This run uses the IHP SG13G2 PDK with a modified .lib file. The gates' delay, capacitance and power values were changed, so the results differ from those of the original IHP SG13G2. The other PDK files (.lef, .gds, wire RC) are unchanged.

==> config.mk <==
export PLATFORM = ihp-sg13g2
export DESIGN_NAME = led_shift_ctrl_flat
export DESIGN_NICKNAME = d
export VERILOG_FILES = /design/src/rtl/led_shift_ctrl_if.sv /design/src/rtl/led_shift_ctrl.sv /design/src/flat_wrapper.sv
export SDC_FILE = /design/constraint.sdc
export NUM_CORES = 1
export LEC_CHECK = 0
export CAP_MARGIN = 15
export CORE_AREA = 20 20 93 96
export CTS_CLUSTER_SIZE = 4
export DETAILED_ROUTE_END_ITERATION = 12
export DIE_AREA = 0 0 113 116
export DONT_BUFFER_PORTS = 1
export GPL_TIMING_DRIVEN = 0
export LIB_FILES = /design/modified/sg13g2_stdcell_typ_1p20V_25C.lib
export PLACE_DENSITY = 0.67
export SLEW_MARGIN = 10
export SYNTH_ARGS = -nofsm -noshare
export SYNTH_HDL_FRONTEND = slang
export SYNTH_SLANG_ARGS = --single-unit
export TNS_END_PERCENT = 50
==> constraint.sdc <==
create_clock -name clk -period 3.5 [get_ports clk]
set_clock_uncertainty 0.2 [all_clocks]
set_input_delay 0.7 -clock clk [delete_from_list [all_inputs] [get_ports clk]]
set_output_delay 0.7 -clock clk [all_outputs]
set_load 0.02 [all_outputs]
==> src/rtl/led_shift_ctrl_if.sv <==
// led_shift_ctrl_if: request handshake and shifter drive bundle for the LED shift sequencer.
interface led_shift_ctrl_if #(
  parameter int WIDTH = 8,
  parameter int ROT_W = 4
);
  logic             start_valid;
  logic             start_ready;
  logic [WIDTH-1:0] pattern;
  logic [ROT_W-1:0] rot_count;
  logic             stop;
  logic             sh_en;
  logic             sh_mode;
  logic             sh_data;
  logic             busy;
  logic             done;
  modport master (
    output start_valid, pattern, rot_count, stop,
    input  start_ready, sh_en, sh_mode, sh_data, busy, done
  );
  modport slave (
    input  start_valid, pattern, rot_count, stop,
    output start_ready, sh_en, sh_mode, sh_data, busy, done
  );
endinterface

==> src/rtl/led_shift_ctrl.sv <==
// led_shift_ctrl: loads a byte MSB-first into the LED shifter, then rotates it a
// counted number of steps (or until stop) at one step every DIV clocks.
module led_shift_ctrl #(
  parameter int WIDTH = 8,
  parameter int DIV   = 4,
  parameter int ROT_W = 4
) (
  input logic             clk,
  input logic             rst,
  led_shift_ctrl_if.slave ctrl
);
  typedef enum logic [1:0] {IDLE, LOAD, ROTATE} state_t;
  localparam int PW = DIV > 1 ? $clog2(DIV) : 1;
  localparam int SW = $clog2(WIDTH) + 1;
  state_t           state_q;
  logic [PW-1:0]    presc_q;
  logic [SW-1:0]    step_q;
  logic [ROT_W-1:0] rem_q;
  logic [WIDTH-1:0] shadow_q;
  logic             sh_en_q, sh_mode_q, sh_data_q, done_q;
  logic             step_edge, loading;
  assign loading          = state_q == LOAD;
  assign step_edge        = state_q != IDLE && presc_q == PW'(DIV - 1);
  assign ctrl.start_ready = state_q == IDLE;
  assign ctrl.busy        = state_q != IDLE;
  assign ctrl.sh_en       = sh_en_q;
  assign ctrl.sh_mode     = sh_mode_q;
  assign ctrl.sh_data     = sh_data_q;
  assign ctrl.done        = done_q;
  // A captured rot_count of 0 leaves rem_q at 0, which marks continuous rotation.
  always_ff @(posedge clk) begin
    if (rst) begin
      state_q   <= IDLE;
      presc_q   <= '0;
      step_q    <= '0;
      rem_q     <= '0;
      shadow_q  <= '0;
      sh_en_q   <= 1'b0;
      sh_mode_q <= 1'b0;
      sh_data_q <= 1'b0;
      done_q    <= 1'b0;
    end else begin
      sh_en_q   <= 1'b0;
      sh_data_q <= 1'b0;
      done_q    <= 1'b0;
      if (state_q == IDLE) begin
        if (ctrl.start_valid) begin
          shadow_q <= ctrl.pattern;
          rem_q    <= ctrl.rot_count;
          presc_q  <= '0;
          step_q   <= '0;
          state_q  <= LOAD;
        end
      end else if (ctrl.stop) begin
        state_q <= IDLE;
      end else begin
        presc_q <= step_edge ? '0 : presc_q + 1'b1;
        if (step_edge) begin
          sh_en_q   <= 1'b1;
          sh_mode_q <= loading;
          sh_data_q <= loading & shadow_q[WIDTH-1];
          if (loading) begin
            shadow_q <= {shadow_q[WIDTH-2:0], 1'b0};
            step_q   <= step_q + 1'b1;
            if (step_q == SW'(WIDTH - 1)) state_q <= ROTATE;
          end else if (rem_q != '0) begin
            rem_q <= rem_q - 1'b1;
            if (rem_q == ROT_W'(1)) begin
              done_q  <= 1'b1;
              state_q <= IDLE;
            end
          end
        end
      end
    end
  end
endmodule

==> src/flat_wrapper.sv <==
// flat-port wrapper written by rule: the top's interface ports become plain ports
module led_shift_ctrl_flat 
#(
  parameter int WIDTH = 8,
  parameter int DIV   = 4,
  parameter int ROT_W = 4
)
  (clk, rst, ctrl_start_valid, ctrl_pattern, ctrl_rot_count, ctrl_stop, ctrl_start_ready, ctrl_sh_en, ctrl_sh_mode, ctrl_sh_data, ctrl_busy, ctrl_done);
  led_shift_ctrl_if #(.WIDTH(WIDTH), .ROT_W(ROT_W)) ctrl_i ();
  input logic clk;
  input logic rst;
  input wire logic [$bits(ctrl_i.start_valid)-1:0] ctrl_start_valid;
  input wire logic [$bits(ctrl_i.pattern)-1:0] ctrl_pattern;
  input wire logic [$bits(ctrl_i.rot_count)-1:0] ctrl_rot_count;
  input wire logic [$bits(ctrl_i.stop)-1:0] ctrl_stop;
  output wire logic [$bits(ctrl_i.start_ready)-1:0] ctrl_start_ready;
  output wire logic [$bits(ctrl_i.sh_en)-1:0] ctrl_sh_en;
  output wire logic [$bits(ctrl_i.sh_mode)-1:0] ctrl_sh_mode;
  output wire logic [$bits(ctrl_i.sh_data)-1:0] ctrl_sh_data;
  output wire logic [$bits(ctrl_i.busy)-1:0] ctrl_busy;
  output wire logic [$bits(ctrl_i.done)-1:0] ctrl_done;
  assign ctrl_i.start_valid = ctrl_start_valid;
  assign ctrl_i.pattern = ctrl_pattern;
  assign ctrl_i.rot_count = ctrl_rot_count;
  assign ctrl_i.stop = ctrl_stop;
  assign ctrl_start_ready = ctrl_i.start_ready;
  assign ctrl_sh_en = ctrl_i.sh_en;
  assign ctrl_sh_mode = ctrl_i.sh_mode;
  assign ctrl_sh_data = ctrl_i.sh_data;
  assign ctrl_busy = ctrl_i.busy;
  assign ctrl_done = ctrl_i.done;
  led_shift_ctrl #(.WIDTH(WIDTH), .DIV(DIV), .ROT_W(ROT_W)) u_core (.clk(clk), .rst(rst), .ctrl(ctrl_i));
endmodule
==> ihp-sg13g2_excerpts/config.mk <==
# From ihp-sg13g2/config.mk (excerpt)
# The design's config.mk overrides what is set with ?=.
export DONT_USE_CELLS += \
sg13g2_lgcp_1 \
sg13g2_sighold \
sg13g2_slgcp_1 \
sg13g2_dfrbp_2
export CORE_MARGIN ?= 17.5
export PLACE_DENSITY ?= 0.65
export MIN_ROUTING_LAYER    ?= Metal2
export MAX_ROUTING_LAYER    ?= Metal5
==> ihp-sg13g2_excerpts/tech.lef <==
# From ihp-sg13g2/lef/sg13g2_tech.lef (excerpt)
LAYER Metal1
  TYPE ROUTING ;
  DIRECTION HORIZONTAL ;
  PITCH 0.42 ;
  WIDTH 0.16 ;
END Metal1
LAYER Metal2
  TYPE ROUTING ;
  DIRECTION VERTICAL ;
  PITCH 0.48 ;
  WIDTH 0.20 ;
END Metal2
LAYER Metal3
  TYPE ROUTING ;
  DIRECTION HORIZONTAL ;
  PITCH 0.42 ;
  WIDTH 0.20 ;
END Metal3
LAYER Metal4
  TYPE ROUTING ;
  DIRECTION VERTICAL ;
  PITCH 0.48 ;
  WIDTH 0.20 ;
END Metal4
LAYER Metal5
  TYPE ROUTING ;
  DIRECTION HORIZONTAL ;
  PITCH 0.42 ;
  WIDTH 0.20 ;
END Metal5
# From ihp-sg13g2/lef/sg13g2_stdcell.lef (excerpt)
SITE CoreSite
  CLASS CORE ;
  SIZE 0.48 BY 3.78 ;
END CoreSite
==> ihp-sg13g2_excerpts/setRC.tcl <==
# From ihp-sg13g2/setRC.tcl (excerpt)
# Resistance in kohm and capacitance in pF, per um of wire. Final timing uses extracted values instead.
set_layer_rc -layer Metal2 -resistance 2.53519E-03 -capacitance 1.69121E-04
set_layer_rc -layer Metal3 -resistance 1.54329E-03 -capacitance 1.82832E-04
set_layer_rc -layer Metal4 -resistance 6.31424E-04 -capacitance 1.66454E-04
set_layer_rc -layer Metal5 -resistance 6.84051E-04 -capacitance 8.57431E-05
set_wire_rc -signal -resistance 2.07259E-03 -capacitance 1.73072E-04
set_wire_rc -clock -resistance 2.48603E-03 -capacitance 1.44812E-04
==> ihp-sg13g2_excerpts/modified/cells.lib <==
/* modified .lib (not the original values) */
/* Excerpt of the modified library that the flow read. It holds, for a selection of cell families,
   the type with the most instances after synthesis of the first run. Some cells of the worst setup
   path after synthesis of the first run are included. Some of that path's arcs have their delay
   table, with only the index points near the path's slews and loads. Where several tables fit an
   arc's edges, the slowest sets its delay; tables that set no delay on this path are left out.
   Further tables are examples, with their first few index points only. Everything else is left out.
   */
/* /design/modified/sg13g2_stdcell_typ_1p20V_25C.lib (modified) */
library (sg13g2_stdcell_typ_1p20V_25C) {
  delay_model : table_lookup;
  capacitive_load_unit (1,pf);
  leakage_power_unit : "1pW";
  time_unit : "1ns";
  voltage_unit : "1V";
  nom_voltage : 1.2;
  power_lut_template (POWER_7x7ds1) {
    variable_1 : input_transition_time;
    variable_2 : total_output_net_capacitance;
  }
  lu_table_template (TIMING_DELAY_7x7ds1) {
    variable_1 : input_net_transition;
    variable_2 : total_output_net_capacitance;
  }
  power_lut_template (passive_POWER_7x1ds1) {
    variable_1 : input_transition_time;
  }
  cell (sg13g2_a21oi_1) {
    area : 9.072;
    cell_leakage_power : 202.624;
    pin (Y) {
      direction : "output";
      function : "!((A1*A2)+B1)";
      max_capacitance : 0.3;
      timing () {
        related_pin : "A1";
        timing_sense : negative_unate;
        timing_type : combinational;
        cell_rise (TIMING_DELAY_7x7ds1) {
          index_1 ("0.0186, 0.0966, 0.174");
          index_2 ("0.001, 0.0234, 0.039");
          values ( \
            "0.0304916, 0.116157, 0.174678", \
            "0.0472211, 0.137255, 0.196052", \
            "0.0563788, 0.154994, 0.214539" \
          );
        }
      }
      internal_power () {
        related_pin : "B1";
        rise_power (POWER_7x7ds1) {
          index_1 ("0.0186, 0.0966, 0.174");
          index_2 ("0.001, 0.0234");
          values ( \
            "0.0019843, 0.00238021", \
            "0.00193171, 0.00216001", \
            "0.00206797, 0.00209228" \
          );
        }
      }
    }
    pin (A1) {
      direction : "input";
      capacitance : 0.00349615;
      rise_capacitance : 0.00346367;
      fall_capacitance : 0.00352863;
    }
    pin (A2) {
      direction : "input";
      capacitance : 0.00353741;
      rise_capacitance : 0.00359115;
      fall_capacitance : 0.00348367;
    }
    pin (B1) {
      direction : "input";
      capacitance : 0.00333882;
      rise_capacitance : 0.00342061;
      fall_capacitance : 0.00325704;
    }
  }
  cell (sg13g2_and2_1) {
    area : 9.072;
    cell_leakage_power : 172.013;
    pin (X) {
      direction : "output";
      function : "(A*B)";
      max_capacitance : 0.3;
      timing () {
        related_pin : "A";
        timing_sense : positive_unate;
        timing_type : combinational;
        cell_rise (TIMING_DELAY_7x7ds1) {
          index_1 ("0.0186, 0.0966, 0.174");
          index_2 ("0.001, 0.0234");
          values ( \
            "0.053701, 0.109416", \
            "0.0797746, 0.136278", \
            "0.0968849, 0.154058" \
          );
        }
      }
    }
    pin (A) {
      direction : "input";
      capacitance : 0.00322905;
      rise_capacitance : 0.00323135;
      fall_capacitance : 0.00322674;
    }
    pin (B) {
      direction : "input";
      capacitance : 0.00322087;
      rise_capacitance : 0.00328866;
      fall_capacitance : 0.00315308;
    }
  }
  cell (sg13g2_buf_1) {
    area : 7.2576;
    cell_leakage_power : 200.777;
    pin (X) {
      direction : "output";
      function : "A";
      max_capacitance : 0.3;
    }
    pin (A) {
      direction : "input";
      capacitance : 0.0026029;
      rise_capacitance : 0.00263664;
      fall_capacitance : 0.00256916;
    }
  }
  cell (sg13g2_buf_4) {
    area : 14.5152;
    pin (X) {
      direction : "output";
      function : "A";
      max_capacitance : 1.2;
      timing () {
        related_pin : "A";
        timing_sense : positive_unate;
        timing_type : combinational;
        cell_fall (TIMING_DELAY_7x7ds1) {
          index_1 ("0.0186, 0.0966");
          index_2 ("0.001, 0.0936");
          values ( \
            "0.0480823, 0.0975174", \
            "0.0768807, 0.127092" \
          );
        }
      }
    }
    pin (A) {
      direction : "input";
      capacitance : 0.00425747;
      rise_capacitance : 0.00443808;
      fall_capacitance : 0.00407688;
    }
  }
  cell (sg13g2_dfrbpq_1) {
    area : 48.9888;
    cell_leakage_power : 755.564;
    pin (Q) {
      direction : "output";
      function : "IQ";
      max_capacitance : 0.3;
      timing () {
        related_pin : "CLK";
        timing_sense : non_unate;
        timing_type : rising_edge;
        cell_rise (TIMING_DELAY_7x7ds1) {
          index_1 ("0.0186, 0.0966, 0.174");
          index_2 ("0.001, 0.0234");
          values ( \
            "0.161001, 0.228203", \
            "0.199699, 0.267493", \
            "0.226139, 0.293807" \
          );
        }
      }
    }
    pin (CLK) {
      direction : "input";
      capacitance : 0.00307434;
      rise_capacitance : 0.00329598;
      fall_capacitance : 0.00281577;
      internal_power () {
        rise_power (passive_POWER_7x1ds1) {
          index_1 ("0.0186, 0.0966");
          values ( \
            "0.0106049, 0.0102341" \
          );
        }
      }
    }
    pin (D) {
      direction : "input";
      capacitance : 0.00157578;
      rise_capacitance : 0.00156458;
      fall_capacitance : 0.00158699;
    }
    pin (RESET_B) {
      direction : "input";
      capacitance : 0.00564619;
      rise_capacitance : 0.00565721;
      fall_capacitance : 0.005637;
    }
    ff (IQ,IQN) {
      clear : "RESET_B'";
      clocked_on : "CLK";
      next_state : "D";
    }
  }
  cell (sg13g2_inv_1) {
    area : 5.4432;
    cell_leakage_power : 63.6332;
    pin (Y) {
      direction : "output";
      function : "!(A)";
      max_capacitance : 0.3;
      timing () {
        related_pin : "A";
        timing_sense : negative_unate;
        timing_type : combinational;
        cell_rise (TIMING_DELAY_7x7ds1) {
          index_1 ("0.0186, 0.0966");
          index_2 ("0.001, 0.0234, 0.039");
          values ( \
            "0.0168631, 0.0696155, 0.105072", \
            "0.0326634, 0.104451, 0.14132" \
          );
        }
      }
    }
    pin (A) {
      direction : "input";
      capacitance : 0.00344094;
      rise_capacitance : 0.00350304;
      fall_capacitance : 0.00337885;
    }
  }
  cell (sg13g2_mux2_1) {
    area : 18.144;
    cell_leakage_power : 403.996;
    pin (X) {
      direction : "output";
      function : "(!S*A0)+(S*A1)";
      max_capacitance : 0.3;
      timing () {
        related_pin : "S";
        timing_sense : negative_unate;
        timing_type : combinational;
        when : "(A0 * !A1)";
        cell_fall (TIMING_DELAY_7x7ds1) {
          index_1 ("0.174, 0.3294");
          index_2 ("0.001, 0.0234");
          values ( \
            "0.158478, 0.212505", \
            "0.183501, 0.237606" \
          );
        }
      }
    }
    pin (A0) {
      direction : "input";
      capacitance : 0.00369813;
      rise_capacitance : 0.0037546;
      fall_capacitance : 0.00364165;
    }
    pin (A1) {
      direction : "input";
      capacitance : 0.00383653;
      rise_capacitance : 0.00389278;
      fall_capacitance : 0.00378029;
    }
    pin (S) {
      direction : "input";
      capacitance : 0.00671691;
      rise_capacitance : 0.00677846;
      fall_capacitance : 0.00665536;
    }
  }
  cell (sg13g2_mux2_2) {
    area : 19.9584;
    pin (X) {
      direction : "output";
      function : "(!S*A0)+(S*A1)";
      max_capacitance : 0.6;
      timing () {
        related_pin : "A1";
        timing_sense : positive_unate;
        timing_type : combinational;
        cell_fall (TIMING_DELAY_7x7ds1) {
          index_1 ("0.0186, 0.0966, 0.174");
          index_2 ("0.001, 0.0468");
          values ( \
            "0.0960195, 0.1686", \
            "0.123246, 0.196113", \
            "0.145974, 0.220504" \
          );
        }
      }
    }
    pin (A0) {
      direction : "input";
      capacitance : 0.00368687;
      rise_capacitance : 0.00373936;
      fall_capacitance : 0.00363436;
    }
    pin (A1) {
      direction : "input";
      capacitance : 0.00382411;
      rise_capacitance : 0.00387679;
      fall_capacitance : 0.00377143;
    }
    pin (S) {
      direction : "input";
      capacitance : 0.0067061;
      rise_capacitance : 0.00676784;
      fall_capacitance : 0.00664435;
    }
  }
  cell (sg13g2_nand2_1) {
    area : 7.2576;
    cell_leakage_power : 85.3079;
    pin (Y) {
      direction : "output";
      function : "!(A*B)";
      max_capacitance : 0.3;
      internal_power () {
        related_pin : "B";
        rise_power (POWER_7x7ds1) {
          index_1 ("0.0186, 0.0966");
          index_2 ("0.001, 0.0234");
          values ( \
            "0.0020716, 0.00222829", \
            "0.00190959, 0.00208372" \
          );
        }
      }
    }
    pin (A) {
      direction : "input";
      capacitance : 0.00282821;
      rise_capacitance : 0.00286909;
      fall_capacitance : 0.00278734;
    }
    pin (B) {
      direction : "input";
      capacitance : 0.00291856;
      rise_capacitance : 0.00303411;
      fall_capacitance : 0.002803;
    }
  }
  cell (sg13g2_nand3b_1) {
    area : 12.7008;
    pin (Y) {
      direction : "output";
      function : "!(!A_N*B*C)";
      max_capacitance : 0.3;
      timing () {
        related_pin : "A_N";
        timing_sense : positive_unate;
        timing_type : combinational;
        cell_fall (TIMING_DELAY_7x7ds1) {
          index_1 ("0.0186, 0.0966");
          index_2 ("0.001, 0.0234, 0.039");
          values ( \
            "0.04112, 0.115591, 0.165984", \
            "0.0581629, 0.132644, 0.183182" \
          );
        }
      }
    }
    pin (A_N) {
      direction : "input";
      capacitance : 0.00217811;
      rise_capacitance : 0.00220747;
      fall_capacitance : 0.00214874;
    }
    pin (B) {
      direction : "input";
      capacitance : 0.00291363;
      rise_capacitance : 0.00301721;
      fall_capacitance : 0.00281003;
    }
    pin (C) {
      direction : "input";
      capacitance : 0.00293004;
      rise_capacitance : 0.00304893;
      fall_capacitance : 0.00281116;
    }
  }
  cell (sg13g2_nor2_2) {
    area : 10.8864;
    pin (Y) {
      direction : "output";
      function : "!(A+B)";
      max_capacitance : 0.3;
      timing () {
        related_pin : "B";
        timing_sense : negative_unate;
        timing_type : combinational;
        cell_rise (TIMING_DELAY_7x7ds1) {
          index_1 ("0.0186, 0.0966");
          index_2 ("0.039, 0.0648");
          values ( \
            "0.131927, 0.199983", \
            "0.163732, 0.232264" \
          );
        }
      }
    }
    pin (A) {
      direction : "input";
      capacitance : 0.00690595;
      rise_capacitance : 0.00685154;
      fall_capacitance : 0.00696036;
    }
    pin (B) {
      direction : "input";
      capacitance : 0.00666914;
      rise_capacitance : 0.00684383;
      fall_capacitance : 0.00649444;
    }
  }
  cell (sg13g2_nor3_1) {
    area : 9.072;
    cell_leakage_power : 96.0349;
    pin (Y) {
      direction : "output";
      function : "!(A+B+C)";
      max_capacitance : 0.3;
    }
    pin (A) {
      direction : "input";
      capacitance : 0.00358307;
      rise_capacitance : 0.00353445;
      fall_capacitance : 0.00363167;
    }
    pin (B) {
      direction : "input";
      capacitance : 0.00359649;
      rise_capacitance : 0.00358505;
      fall_capacitance : 0.00360794;
    }
    pin (C) {
      direction : "input";
      capacitance : 0.00344952;
      rise_capacitance : 0.00354165;
      fall_capacitance : 0.00335739;
    }
  }
  cell (sg13g2_o21ai_1) {
    area : 9.072;
    cell_leakage_power : 136.771;
    pin (Y) {
      direction : "output";
      function : "!((A1+A2)*B1)";
      max_capacitance : 0.3;
      timing () {
        related_pin : "A1";
        timing_sense : negative_unate;
        timing_type : combinational;
        cell_rise (TIMING_DELAY_7x7ds1) {
          index_1 ("0.0186, 0.0966");
          index_2 ("0.001, 0.0234, 0.039");
          values ( \
            "0.0394365, 0.13194, 0.195281", \
            "0.0562555, 0.151059, 0.214566" \
          );
        }
      }
    }
    pin (A1) {
      direction : "input";
      capacitance : 0.00441673;
      rise_capacitance : 0.00453808;
      fall_capacitance : 0.00429539;
    }
    pin (A2) {
      direction : "input";
      capacitance : 0.00437619;
      rise_capacitance : 0.00462108;
      fall_capacitance : 0.00413129;
    }
    pin (B1) {
      direction : "input";
      capacitance : 0.00420462;
      rise_capacitance : 0.0043225;
      fall_capacitance : 0.00408673;
    }
  }
  cell (sg13g2_or4_1) {
    area : 14.5152;
    cell_leakage_power : 114.18;
    pin (X) {
      direction : "output";
      function : "(A+B+C+D)";
      max_capacitance : 0.3;
      timing () {
        related_pin : "A";
        timing_sense : positive_unate;
        timing_type : combinational;
        cell_rise (TIMING_DELAY_7x7ds1) {
          index_1 ("0.0186, 0.0966, 0.174");
          index_2 ("0.001, 0.0234");
          values ( \
            "0.063497, 0.12896", \
            "0.103992, 0.169311", \
            "0.131975, 0.198455" \
          );
        }
      }
    }
    pin (A) {
      direction : "input";
      capacitance : 0.00354535;
      rise_capacitance : 0.0035634;
      fall_capacitance : 0.00352731;
    }
    pin (B) {
      direction : "input";
      capacitance : 0.0034211;
      rise_capacitance : 0.00346918;
      fall_capacitance : 0.00337302;
    }
    pin (C) {
      direction : "input";
      capacitance : 0.00337621;
      rise_capacitance : 0.00344606;
      fall_capacitance : 0.00330639;
    }
    pin (D) {
      direction : "input";
      capacitance : 0.00326374;
      rise_capacitance : 0.0034066;
      fall_capacitance : 0.00312087;
    }
  }
  cell (sg13g2_tiehi) {
    area : 7.2576;
    cell_leakage_power : 78.3892;
    pin (L_HI) {
      direction : "output";
      function : "1";
    }
  }
}
The following results are with the modified .lib, not the original.
Cells and area after synthesis of the first run, for the excerpt's cell types

Cells by type:

| library cell     | count | total area (um2) |
|---|---|---|
| dfrbpq_1         | 24    | 1175.7 |
| nand2_1          | 23    | 166.9 |
| a21oi_1          | 18    | 163.3 |
| nor3_1           | 11    | 99.8 |
| inv_1            | 11    | 59.9 |
| mux2_1           | 8     | 145.2 |
| buf_1            | 6     | 43.5 |
| o21ai_1          | 5     | 45.4 |
| nand3b_1         | 3     | 38.1 |
| and2_1           | 3     | 27.2 |
| mux2_2           | 1     | 20.0 |
| buf_4            | 1     | 14.5 |
| or4_1            | 1     | 14.5 |
| nor2_2           | 1     | 10.9 |
| tiehi            | 1     | 7.3 |
| other types (12) | 37    | 359.1 |
| total            | 154   | 2391.3 |

Worst setup path after synthesis of the first run, arc by arc

No wires, ideal clock.

Path type: input to register
Input arrival: 0.7000 ns

Arc by arc:

| library cell | pins     | edge in and out | input transition (ns) | load capacitance (pF) | cell delay (ns) | arrival at the output (ns) |
|---|---|---|---|---|---|---|
| nand3b_1     | A_N -> Y | fall -> fall    | 0.0000                | 0.0041                | 0.0473          | 0.7473 |
| buf_4        | A -> X   | fall -> fall    | 0.0368                | 0.0349                | 0.0729          | 0.8202 |
| mux2_2       | A1 -> X  | fall -> fall    | 0.0320                | 0.0181                | 0.1278          | 0.9480 |
| nor2_2       | B -> Y   | fall -> rise    | 0.0486                | 0.0474                | 0.1665          | 1.1145 |
| mux2_1       | S -> X   | rise -> fall    | 0.1924                | 0.0016                | 0.1629          | 1.2774 |

Arrival time: 1.2774 ns
Data required time: 3.1765 ns
Path slack: 1.8991 ns

The following results are with the modified .lib, not the original.
==> results.json, run 1 <==
{
  "highest_layer": "Metal4",
  "critPathSlowestCell": "dfrbpq_1",
  "drc": 0,
  "cts_tree": "done",
  "netlist.area_leader.share_pct": 49.17,
  "synth_cells": 154,
  "synth_area_per_cell_um2": 15.53,
  "syn-cell-area_um2": 2391,
  "tap-cell-count": 0,
  "antenna_cells": 0,
  "first_pass_iters": 4,
  "setup_violations": 0,
  "wl_metal3_mm": 1.743,
  "ys_warn_count": 1,
  "yosysMostFrequentCell": "dfrbpq_1",
  "min_path_cells": 2,
  "rsz0062_at_grt": "no",
  "crit_path_end_kind": "output pin",
  "synth.area.top_cells": "dfrbpq_1 (49%), nand2_1 (7.0%), a21oi_1 (6.8%)",
  "arrival_ns": 0.84,
  "finalCritPeriodShare_pct": 49.71,
  "critPathLaunchType": "flip-flop",
  "ys_top_cells_by_count": "dfrbpq_1 (24), nand2_1 (23), a21oi_1 (18)",
  "drt_iter0_markers": 103,
  "status": "completed",
  "dieHeight_um": 116,
  "synth_area_leader_cell": "dfrbpq_1",
  "ios": 22,
  "crit_required_ns": 2.60,
  "fillers": 296,
  "port_buffers": 0,
  "cts_htree_levels": 2,
  "fin_ws_ns": 1.760,
  "hold_viol": 0,
  "antenna_found_initial": 0,
  "place_ws_ns": 1.697,
  "leakagePower_nw": 228.5,
  "vias": 1060,
  "clock_path_buffers": 2,
  "globalplace.congestion": 0.4745,
  "postPlaceCellArea_um2": 2609,
  "worstMarginPinSlew_ns": 0.2900,
  "ff2ff_path_depth": 6,
  "ctsHoldBuffers": 0,
  "power_density_nw_per_um2": 198.5,
  "drive_above_1_share_pct": 4.233,
  "cts.sinks": 24,
  "drv_cap": 0,
  "synth-seq-cells": 24,
  "grt_usage_pct": 4.878,
  "cts_root_buf": "buf_4",
  "period_minus_slack_ns": 1.740,
  "worstHoldPathType": "flip-flop to flip-flop",
  "numCtsBuffers": 5,
  "viasPerCell": 5.608,
  "overflow": 0,
  "first_global_vias": 1106,
  "path_common_cell": "buf_1",
  "slew_headroom_pct": 88.43,
  "clkTransAtPathRegs_ns": 0.04,
  "yosysSeqAreaShare_pct": 49.17,
  "critPathKind": "flip-flop to output pin",
  "design_area_um2": 2682,
  "slowest_delay_ns": 0.27,
  "max_freq_ghz": 0.5747,
  "p_total_uw": 532.3,
  "start_util_pct": 45.94,
  "synth_flop_cell": "dfrbpq_1",
  "finalNetCount": 207,
  "drv_fanout": 0,
  "path_cells": "or2_1 -> buf_1 -> buf_1",
  "peakVddDrop_uv": 1687,
  "crit_fanout": 8,
  "wl_per_cell_um": 22.87,
  "grt_pass1_wl_mm": 7.027,
  "ant_nets": 0,
  "ys_types": 27,
  "core_um2": 5206,
  "finalSetupTns_ns": 0,
  "dieArea_um2": 13110,
  "wirelength_mm": 4.323,
  "post_cts_resized": 0,
  "chipWidth_um": 113,
  "rows": 19,
  "cts_setup_buffers": 0,
  "wirelength_metal2_mm": 2.504,
  "syn_to_final_growth_pct": 12.14,
  "clk_latency_ns": 0.15,
  "place_hpwl_mm": 3.394,
  "holdWs_ns": 0.07912,
  "finalMaxSlewViolations": 0,
  "grt_max_degree": 9,
  "dr_wl_metal4_um": 74
}
==> flip-flops by register name, indices dropped and copies added (netlist names) <==
name / cells
u_core.rem_q: 4
u_core.ctrl.sh_en: 1
u_core.ctrl.sh_data: 1
u_core.step_q: 4
u_core.presc_q: 2
u_core.ctrl.sh_mode: 1
u_core.shadow_q: 8
u_core.ctrl.done: 1
u_core.state_q: 2
==> cell families after synthesis <==
kind of cell	after synthesis	share of synthesized area, %
DFF	24	49.17
and+or+nand+nor	71	25.72
muxes	9	6.905
other	1	0.3035
buffers and inverters	18	4.932
AOI/OAI and AO/OA	31	12.97
==> report_power, final <==
| group | internal [mW] | switching (mW) | total [mW] |
|---|---|---|---|
| sequential | 0.368 | 0.00544 | 0.374 |
| combinational | 0.0150 | 0.0262 | 0.0413 |
| clock | 0.0555 | 0.0618 | 0.118 |
==> routing by layer <==
layer   track usage (%)  vias to the layer above
Metal4                0                        0
Metal2            13.30                      451
Metal5                0                        -
Metal1                -                      596
Metal3            6.907                       13
==> critical path, delay by kind of cell (launching register included) <==
family	cells	cell delay, ns
simple gates	1	0.14
buf+inv	2	0.28
flops	1	0.27
==> through the flow <==
step                instances  util [%]
floorplan                 177         -
global placement          177     49.15
detailed placement        184     50.12
CTS                       189     51.52
global route              189     51.52
finish                    189     51.52
==> cell usage in the layout (no fill, tap or decap) <==
cell      netlist  final
a221oi_1        3      3
nand2_1        23     23
nor3_1         11     11
nor4_1          2      2
and3_1          1      1
a21o_1          2      2
tiehi           1     24
dfrbpq_1       24     24
buf_1           6     13
or4_1           1      1
nor2b_1         8      8
nand4_1         1      1
and2_1          3      3
or2_1           1      1
nand2b_1        2      2
or3_1           1      1
mux2_2          1      1
nor2_1         10     10
a21oi_1        18     18
a22oi_1         3      3
nand3b_1        3      3
inv_1          11     11
mux2_1          8      8
nor2_2          1      1
buf_4           1      6
nand3_1         3      3
o21ai_1         5      5
==> final timing paths <==
path	startpoint	end	slack (ns)
setup / recovery	u_core.state_q[0]	ctrl_busy	1.76
hold reg to reg	u_core.step_q[2]	u_core.step_q[2]	0.08
hold / removal	u_core.step_q[2]	u_core.step_q[2]	0.08
setup reg to reg	u_core.presc_q[0]	u_core.shadow_q[1]	2.14
==> final cells by class <==
| class | instances | area (um^2) | area share [%] |
|---|---|---|---|
| plain buffers | 7 | 58.06 | 2.165 |
| clock buffers | 5 | 72.58 | 2.706 |
| inverters | 11 | 59.88 | 2.233 |
| multi-input cells | 111 | 1090 | 40.66 |
| flip-flops and latches | 24 | 1176 | 43.84 |
| tie cells | 24 | 174.2 | 6.495 |
| repair buffers | 7 | 50.80 | 1.894 |
Power figures use the tool's default switching activity.
==> inputs of run 2 (changes only) <==
--- a/config.mk
+++ b/config.mk
@@ -5,15 +5,16 @@
 export SDC_FILE = /design/constraint.sdc
 export NUM_CORES = 1
 export LEC_CHECK = 0
+export ABC_AREA = 1
 export CAP_MARGIN = 15
-export CORE_AREA = 20 20 93 96
+export CORE_AREA = 20 20 95 98
 export CTS_CLUSTER_SIZE = 4
 export DETAILED_ROUTE_END_ITERATION = 12
-export DIE_AREA = 0 0 113 116
+export DIE_AREA = 0 0 115 118
 export DONT_BUFFER_PORTS = 1
 export GPL_TIMING_DRIVEN = 0
 export LIB_FILES = /design/modified/sg13g2_stdcell_typ_1p20V_25C.lib
-export PLACE_DENSITY = 0.67
+export PLACE_DENSITY = 0.7
 export SLEW_MARGIN = 10
 export SYNTH_ARGS = -nofsm -noshare
 export SYNTH_HDL_FRONTEND = slang
==> constraint.sdc (replaced) <==
create_clock -name clk -period 1.4 [get_ports clk]
set_clock_uncertainty 0.2 [all_clocks]
set_input_delay 0.28 -clock clk [delete_from_list [all_inputs] [get_ports clk]]
set_output_delay 0.28 -clock clk [all_outputs]
set_load 0.02 [all_outputs]
The following results are with the modified .lib, not the original.
==> run 2 against run 1 <==
  * Global-route usage decreased by 0.12 points
  * Cell count up 23%
  * Synthesized area up 6.1%
  * Highest routed layer unchanged
  * Synthesized cell count rose by 28%
  * Sequential cell count unchanged
  * Sequential power grew to 3.3 times the previous value
  * Via count grew 9.8%
  * Sequential share of layout area fell by 2.2 points
  * Die area is 3.5% higher
==> results.json, run 2 <==
{
  "clock_path_buffers": 2,
  "critPathKind": "flip-flop to output pin",
  "rows": 19,
  "arrival_ns": 0.83,
  "drt_iter0_markers": 53,
  "cts.sinks": 24,
  "wirelength_mm": 4.282,
  "overflow": 0,
  "max_freq_ghz": 0.7616,
  "wl_per_cell_um": 18.46,
  "synth_area_leader_cell": "dfrbpq_1",
  "synth-seq-cells": 24,
  "largest_reg_flops": 8,
  "dr_wl_metal4_um": 37,
  "tap-cell-count": 0,
  "wirelength_metal2_mm": 2.476,
  "p_total_mw": 2.661,
  "yosysSeqAreaShare_pct": 46.32,
  "chipWidth_um": 115,
  "finalMaxSlewViolations": 0,
  "syn-cell-area_um2": 2538,
  "period_minus_slack_ns": 1.313,
  "cp-endpoint": "ctrl_busy",
  "ios": 22,
  "finalSetupTns_ns": 0,
  "critPathLaunchType": "flip-flop",
  "drv_fanout": 0,
  "ys_warn_count": 1,
  "synth_flop_cell": "dfrbpq_1",
  "drv_cap": 0,
  "antenna_found_initial": 0,
  "wl_metal3_mm": 1.768,
  "numCtsBuffers": 5,
  "crit_fanout": 8,
  "viasPerCell": 5.017,
  "status": "completed",
  "final_cell_mix": "nand2_1 (54), inv_1 (39), nand3_1 (31)",
  "hold_viol": 0,
  "synth_comb_area_leader": "simple AND/OR/NAND/NOR gates",
  "ff2ff_path_depth": 12,
  "dieArea_um2": 13570,
  "largestRegisters": "u_core.shadow_q (8), u_core.rem_q (4), u_core.step_q (4)",
  "holdWs_ns": 0.05030,
  "core_um2": 5343,
  "globalplace.congestion": 0.4910,
  "ys_types": 18,
  "synth-xor-area-share_pct": 0,
  "synthMuxAreaShare_pct": 0,
  "slew_headroom_pct": 92.28,
  "dieHeight_um": 118,
  "rsz0062_at_grt": "no",
  "netlist.area_leader.share_pct": 46.32,
  "antenna_cells": 0,
  "vias": 1164,
  "r2r_slack_ns": 0.23,
  "cts_root_buf": "buf_4",
  "ctsHoldBuffers": 0,
  "port_buffers": 0,
  "first_pass_iters": 4,
  "largest_register": "u_core.shadow_q",
  "leakagePower_nw": 217.4,
  "crit_path_end_kind": "output pin",
  "crit_required_ns": 0.92,
  "critPathLaunch": "u_core.state_q[0]",
  "power_density_nw_per_um2": 939.0,
  "ys_top_cells_by_count": "nand2_1 (54), inv_1 (39), nand3_1 (31)",
  "grt_usage_pct": 4.762,
  "synth_simple_gate_area_share_pct": 36.81,
  "syn_to_final_growth_pct": 11.65,
  "cts_tree": "done",
  "setup_violations": 0,
  "finalCritPeriodShare_pct": 93.78,
  "drc": 0,
  "cts_htree_levels": 2,
  "synth_cells": 197,
  "drive_above_1_share_pct": 7.759,
  "cts_setup_buffers": 0,
  "grt_max_degree": 9,
  "synth_area_per_cell_um2": 12.89,
  "final_common_cell": "nand2_1",
  "clk_latency_ns": 0.15,
  "final_core_util_pct": 53.04,
  "start_util_pct": 47.50,
  "grt_pass1_wl_mm": 6.904,
  "worstHoldPathType": "input port to flip-flop",
  "rr_startpoint": "u_core.state_q[0]",
  "clkTransAtPathRegs_ns": 0.03,
  "synth.area.top_cells": "dfrbpq_1 (46%), nand2_1 (15%), nand3_1 (11%)",
  "first_global_vias": 1163,
  "worstMarginPinSlew_ns": 0.1936,
  "peakVddDrop_uv": 11770,
  "synth_compound_area_share_pct": 4.646,
  "yosysMostFrequentCell": "nand2_1",
  "place_hpwl_mm": 3.398,
  "finalNetCount": 250,
  "ant_nets": 0,
  "reg2reg_to": "u_core.shadow_q[7]"
}
[run 2: changes by cell type in the layout (fill, tap and decap cells not counted), sizes merged, moves of 9 or more]
| cell | delta |
|---|---|
| a21oi | -14 |
| nor3 | -11 |
| nand2b | +11 |
| inv | +30 |
| nand2 | +35 |
| nand3 | +28 |
| mux2 | -9 |
[run 2: cells by family after synthesis]
| logic type | count (synthesis) |
|---|---|
| and+or+nand+nor | 112 |
| buffers and inverters | 47 |
| other | 1 |
| AOI/OAI and AO/OA | 13 |
| DFF | 24 |
[run 2: repair_timing]
action	in CTS	in global routing
setup endpoints to repair	1	1
hold endpoints to repair	0	0
gates resized for setup	1	2
[run 2: cell type report]
cell class	count	area (um^2)
Fill cell	330	2509
Buffer	6	76.20
Clock buffer	5	72.58
Inverter	41	226.8
Timing Repair Buffer	7	52.62
Tie cell	24	174.2
Multi-Input combinational cell	125	1052
Sequential cell	24	1179
[run 2: worst min path at each step]
stage / startpoint / end / slack [ns] / cells past startpoint
3_5_place_dp: u_core.shadow_q[7] / u_core.ctrl.sh_data / 0.06 / 2
3_3_place_gp: u_core.shadow_q[7] / u_core.ctrl.sh_data / 0.04 / 2
4_1_cts: ctrl_stop / u_core.ctrl.done / 0.05 / 3
6_report: ctrl_pattern[4] / u_core.shadow_q[4] / 0.05 / 4
2_1_floorplan: u_core.shadow_q[7] / u_core.ctrl.sh_data / 0.03 / 2
5_1_grt: ctrl_pattern[5] / u_core.shadow_q[5] / 0.05 / 4
[run 2: where the power goes]
group / internal (mW) / total, mW / switching (mW)
registers: 1.15 / 1.24 / 0.0883
logic: 0.456 / 1.12 / 0.664
clock network: 0.139 / 0.298 / 0.159
[run 2: routing by layer]
layer	track usage, %	vias to the layer above	share of wire, %
Metal1	-	667	-
Metal2	12.71	486	58
Metal3	6.911	11	41
Metal4	0	0	0.86
Metal5	0	-	0
[run 2: critical path: stages (launching register included)]
cell and delay, ns:
dfrbpq_2 0.23, inv_2 0.04, nand2b_2 0.02, buf_8 0.05
buf_1 0.13, buf_1 0.10, buf_2 0.12
[run 2: metrics by stage]
stage                     setup WS [ns]  cells  instance area, um^2
final                           0.08702    232                 2834
after global routing            0.02380    232                 2834
after CTS                       0.03219    232                 2830
after detailed placement         0.1526    227                 2756
after global placement           0.3592    220                 2705
after floorplan                  0.4491    220                 2705
==> inputs of run 3 (changes only) <==
--- a/config.mk
+++ b/config.mk
@@ -7,14 +7,16 @@
 export LEC_CHECK = 0
 export ABC_AREA = 1
 export CAP_MARGIN = 15
-export CORE_AREA = 20 20 95 98
+export CELL_PAD_IN_SITES_DETAIL_PLACEMENT = 2
+export CELL_PAD_IN_SITES_GLOBAL_PLACEMENT = 2
+export CORE_AREA = 20 20 108 111
 export CTS_CLUSTER_SIZE = 4
 export DETAILED_ROUTE_END_ITERATION = 12
-export DIE_AREA = 0 0 115 118
+export DIE_AREA = 0 0 128 131
 export DONT_BUFFER_PORTS = 1
 export GPL_TIMING_DRIVEN = 0
 export LIB_FILES = /design/modified/sg13g2_stdcell_typ_1p20V_25C.lib
-export PLACE_DENSITY = 0.7
+export PLACE_DENSITY = 0.79
 export SLEW_MARGIN = 10
 export SYNTH_ARGS = -nofsm -noshare
 export SYNTH_HDL_FRONTEND = slang
The following results are with the modified .lib, not the original.
==> run 3 against run 2 <==
  * Clock power increased by 3%
  * First-iteration DRC count decreased by 38%
  * Register-to-register slack about the same
  * Highest routed layer unchanged
==> results.json, run 3 (synthesis results as in run 2) <==
{
  "dp.cells": 227,
  "tap-cell-count": 0,
  "arrival_ns": 0.83,
  "cts_tree": "done",
  "finalCritPeriodShare_pct": 93.65,
  "instances_no_fill": 232,
  "hold_viol": 0,
  "worstHoldPathType": "input port to flip-flop",
  "design_area_um2": 2834,
  "peakVddDrop_uv": 7285,
  "cts_root_buf": "buf_4",
  "largestRegisters": "u_core.shadow_q (8), u_core.rem_q (4), u_core.step_q (4)",
  "clock_path_buffers": 2,
  "holdWs_ns": 0.05588,
  "power_density_nw_per_um2": 970.7,
  "grt_max_degree": 9,
  "finalSetupTns_ns": 0,
  "viasPerCell": 5.147,
  "drv_cap": 0,
  "crit_required_ns": 0.92,
  "wl_per_cell_um": 23.13,
  "fin_ws_ns": 0.08896,
  "syn_to_final_growth_pct": 11.65,
  "drv_fanout": 0,
  "vias": 1194,
  "grt_usage_pct": 4.631,
  "wl_metal3_mm": 2.173,
  "largest_register": "u_core.shadow_q",
  "drc": 0,
  "port_buffers": 0,
  "place_ws_ns": 0.1201,
  "p_total_mw": 2.751,
  "rows": 23,
  "crit_fanout": 8,
  "wirelength_metal2_mm": 3.159,
  "chipWidth_um": 128,
  "final_cell_mix": "nand2_1 (54), inv_1 (39), nand3_1 (31)",
  "cts_htree_levels": 2,
  "core_um2": 7637,
  "rsz0062_at_grt": "no",
  "antenna_found_initial": 0,
  "ant_nets": 0,
  "max_freq_ghz": 0.7628,
  "critPathKind": "flip-flop to output pin",
  "first_pass_iters": 4,
  "wirelength_mm": 5.366,
  "worstMarginPinSlew_ns": 0.1895,
  "clkTransAtPathRegs_ns": 0.04,
  "drt_iter0_markers": 33,
  "dr_wl_metal4_um": 33,
  "final_common_cell": "nand2_1",
  "period_minus_slack_ns": 1.311,
  "overflow": 0,
  "start_util_pct": 33.24,
  "ios": 22,
  "leakagePower_nw": 401.1,
  "cts_setup_buffers": 0,
  "drive_above_1_share_pct": 7.759,
  "critPathLaunchType": "flip-flop",
  "register_area_um2": 1178,
  "first_global_vias": 1363,
  "postPlaceCellArea_um2": 2756,
  "r2r_slack_ns": 0.23,
  "slew_headroom_pct": 92.44,
  "grt_pass1_wl_mm": 8.560,
  "setup_violations": 0,
  "place_hpwl_mm": 4.252,
  "dieHeight_um": 131,
  "largest_reg_flops": 8,
  "finalNetCount": 250,
  "fillers": 565,
  "highest_layer": "Metal4",
  "dieArea_um2": 16770,
  "status": "completed",
  "cts.sinks": 24,
  "numCtsBuffers": 5,
  "antenna_cells": 0,
  "finalMaxSlewViolations": 0,
  "final_core_util_pct": 37.11,
  "crit_path_end_kind": "output pin",
  "clk_latency_ns": 0.15,
  "globalplace.congestion": 0.4851,
  "multiInputGateArea_um2": 1052
}
[run 3: cell types whose count changed in the layout (fill, tap and decap cells not counted)]
cell / change
dfrbpq_1: +1
buf_2: +1
dfrbpq_2: -1
buf_1: -1
[run 3: repair_timing]
item,CTS,global route
endpoints found under the setup margin,1,1
hold buffers,0,0
resized for setup,2,1
[run 3: critical path, cell delays in order (launching register included)]
cell      delay [ns]
dfrbpq_1        0.24
nand2b_2        0.07
buf_8           0.05
buf_2           0.10
buf_1           0.09
buf_2           0.13
[run 3: cell type report]
type	instances	share of cell area, %
tie cells	24	6.146
plain buffers	6	2.689
repair buffers	7	1.921
inverters	41	8.003
clock buffers	5	2.561
multi-input cells	125	37.13
flip-flops and latches	24	41.55
[run 3: final timing paths]
| path | start | to | depth (start not counted) |
|---|---|---|---|
| max | u_core.state_q[1] | ctrl_busy | 5 |
| min | ctrl_stop | u_core.ctrl.done | 3 |
| max reg2reg | u_core.state_q[1] | u_core.shadow_q[1] | 11 |
| min reg2reg | u_core.shadow_q[7] | u_core.ctrl.sh_data | 2 |
[run 3: layer usage]
layer / vias up / track usage [%]
Metal5: - / 0
Metal4: 0 / 0
Metal3: 8 / 7.152
Metal2: 521 / 11.85
Metal1: 665 / -
[run 3: where the power goes]
part	internal, mW	switching [mW]
combinational	0.462	0.741
clock	0.139	0.166
sequential	1.15	0.0907
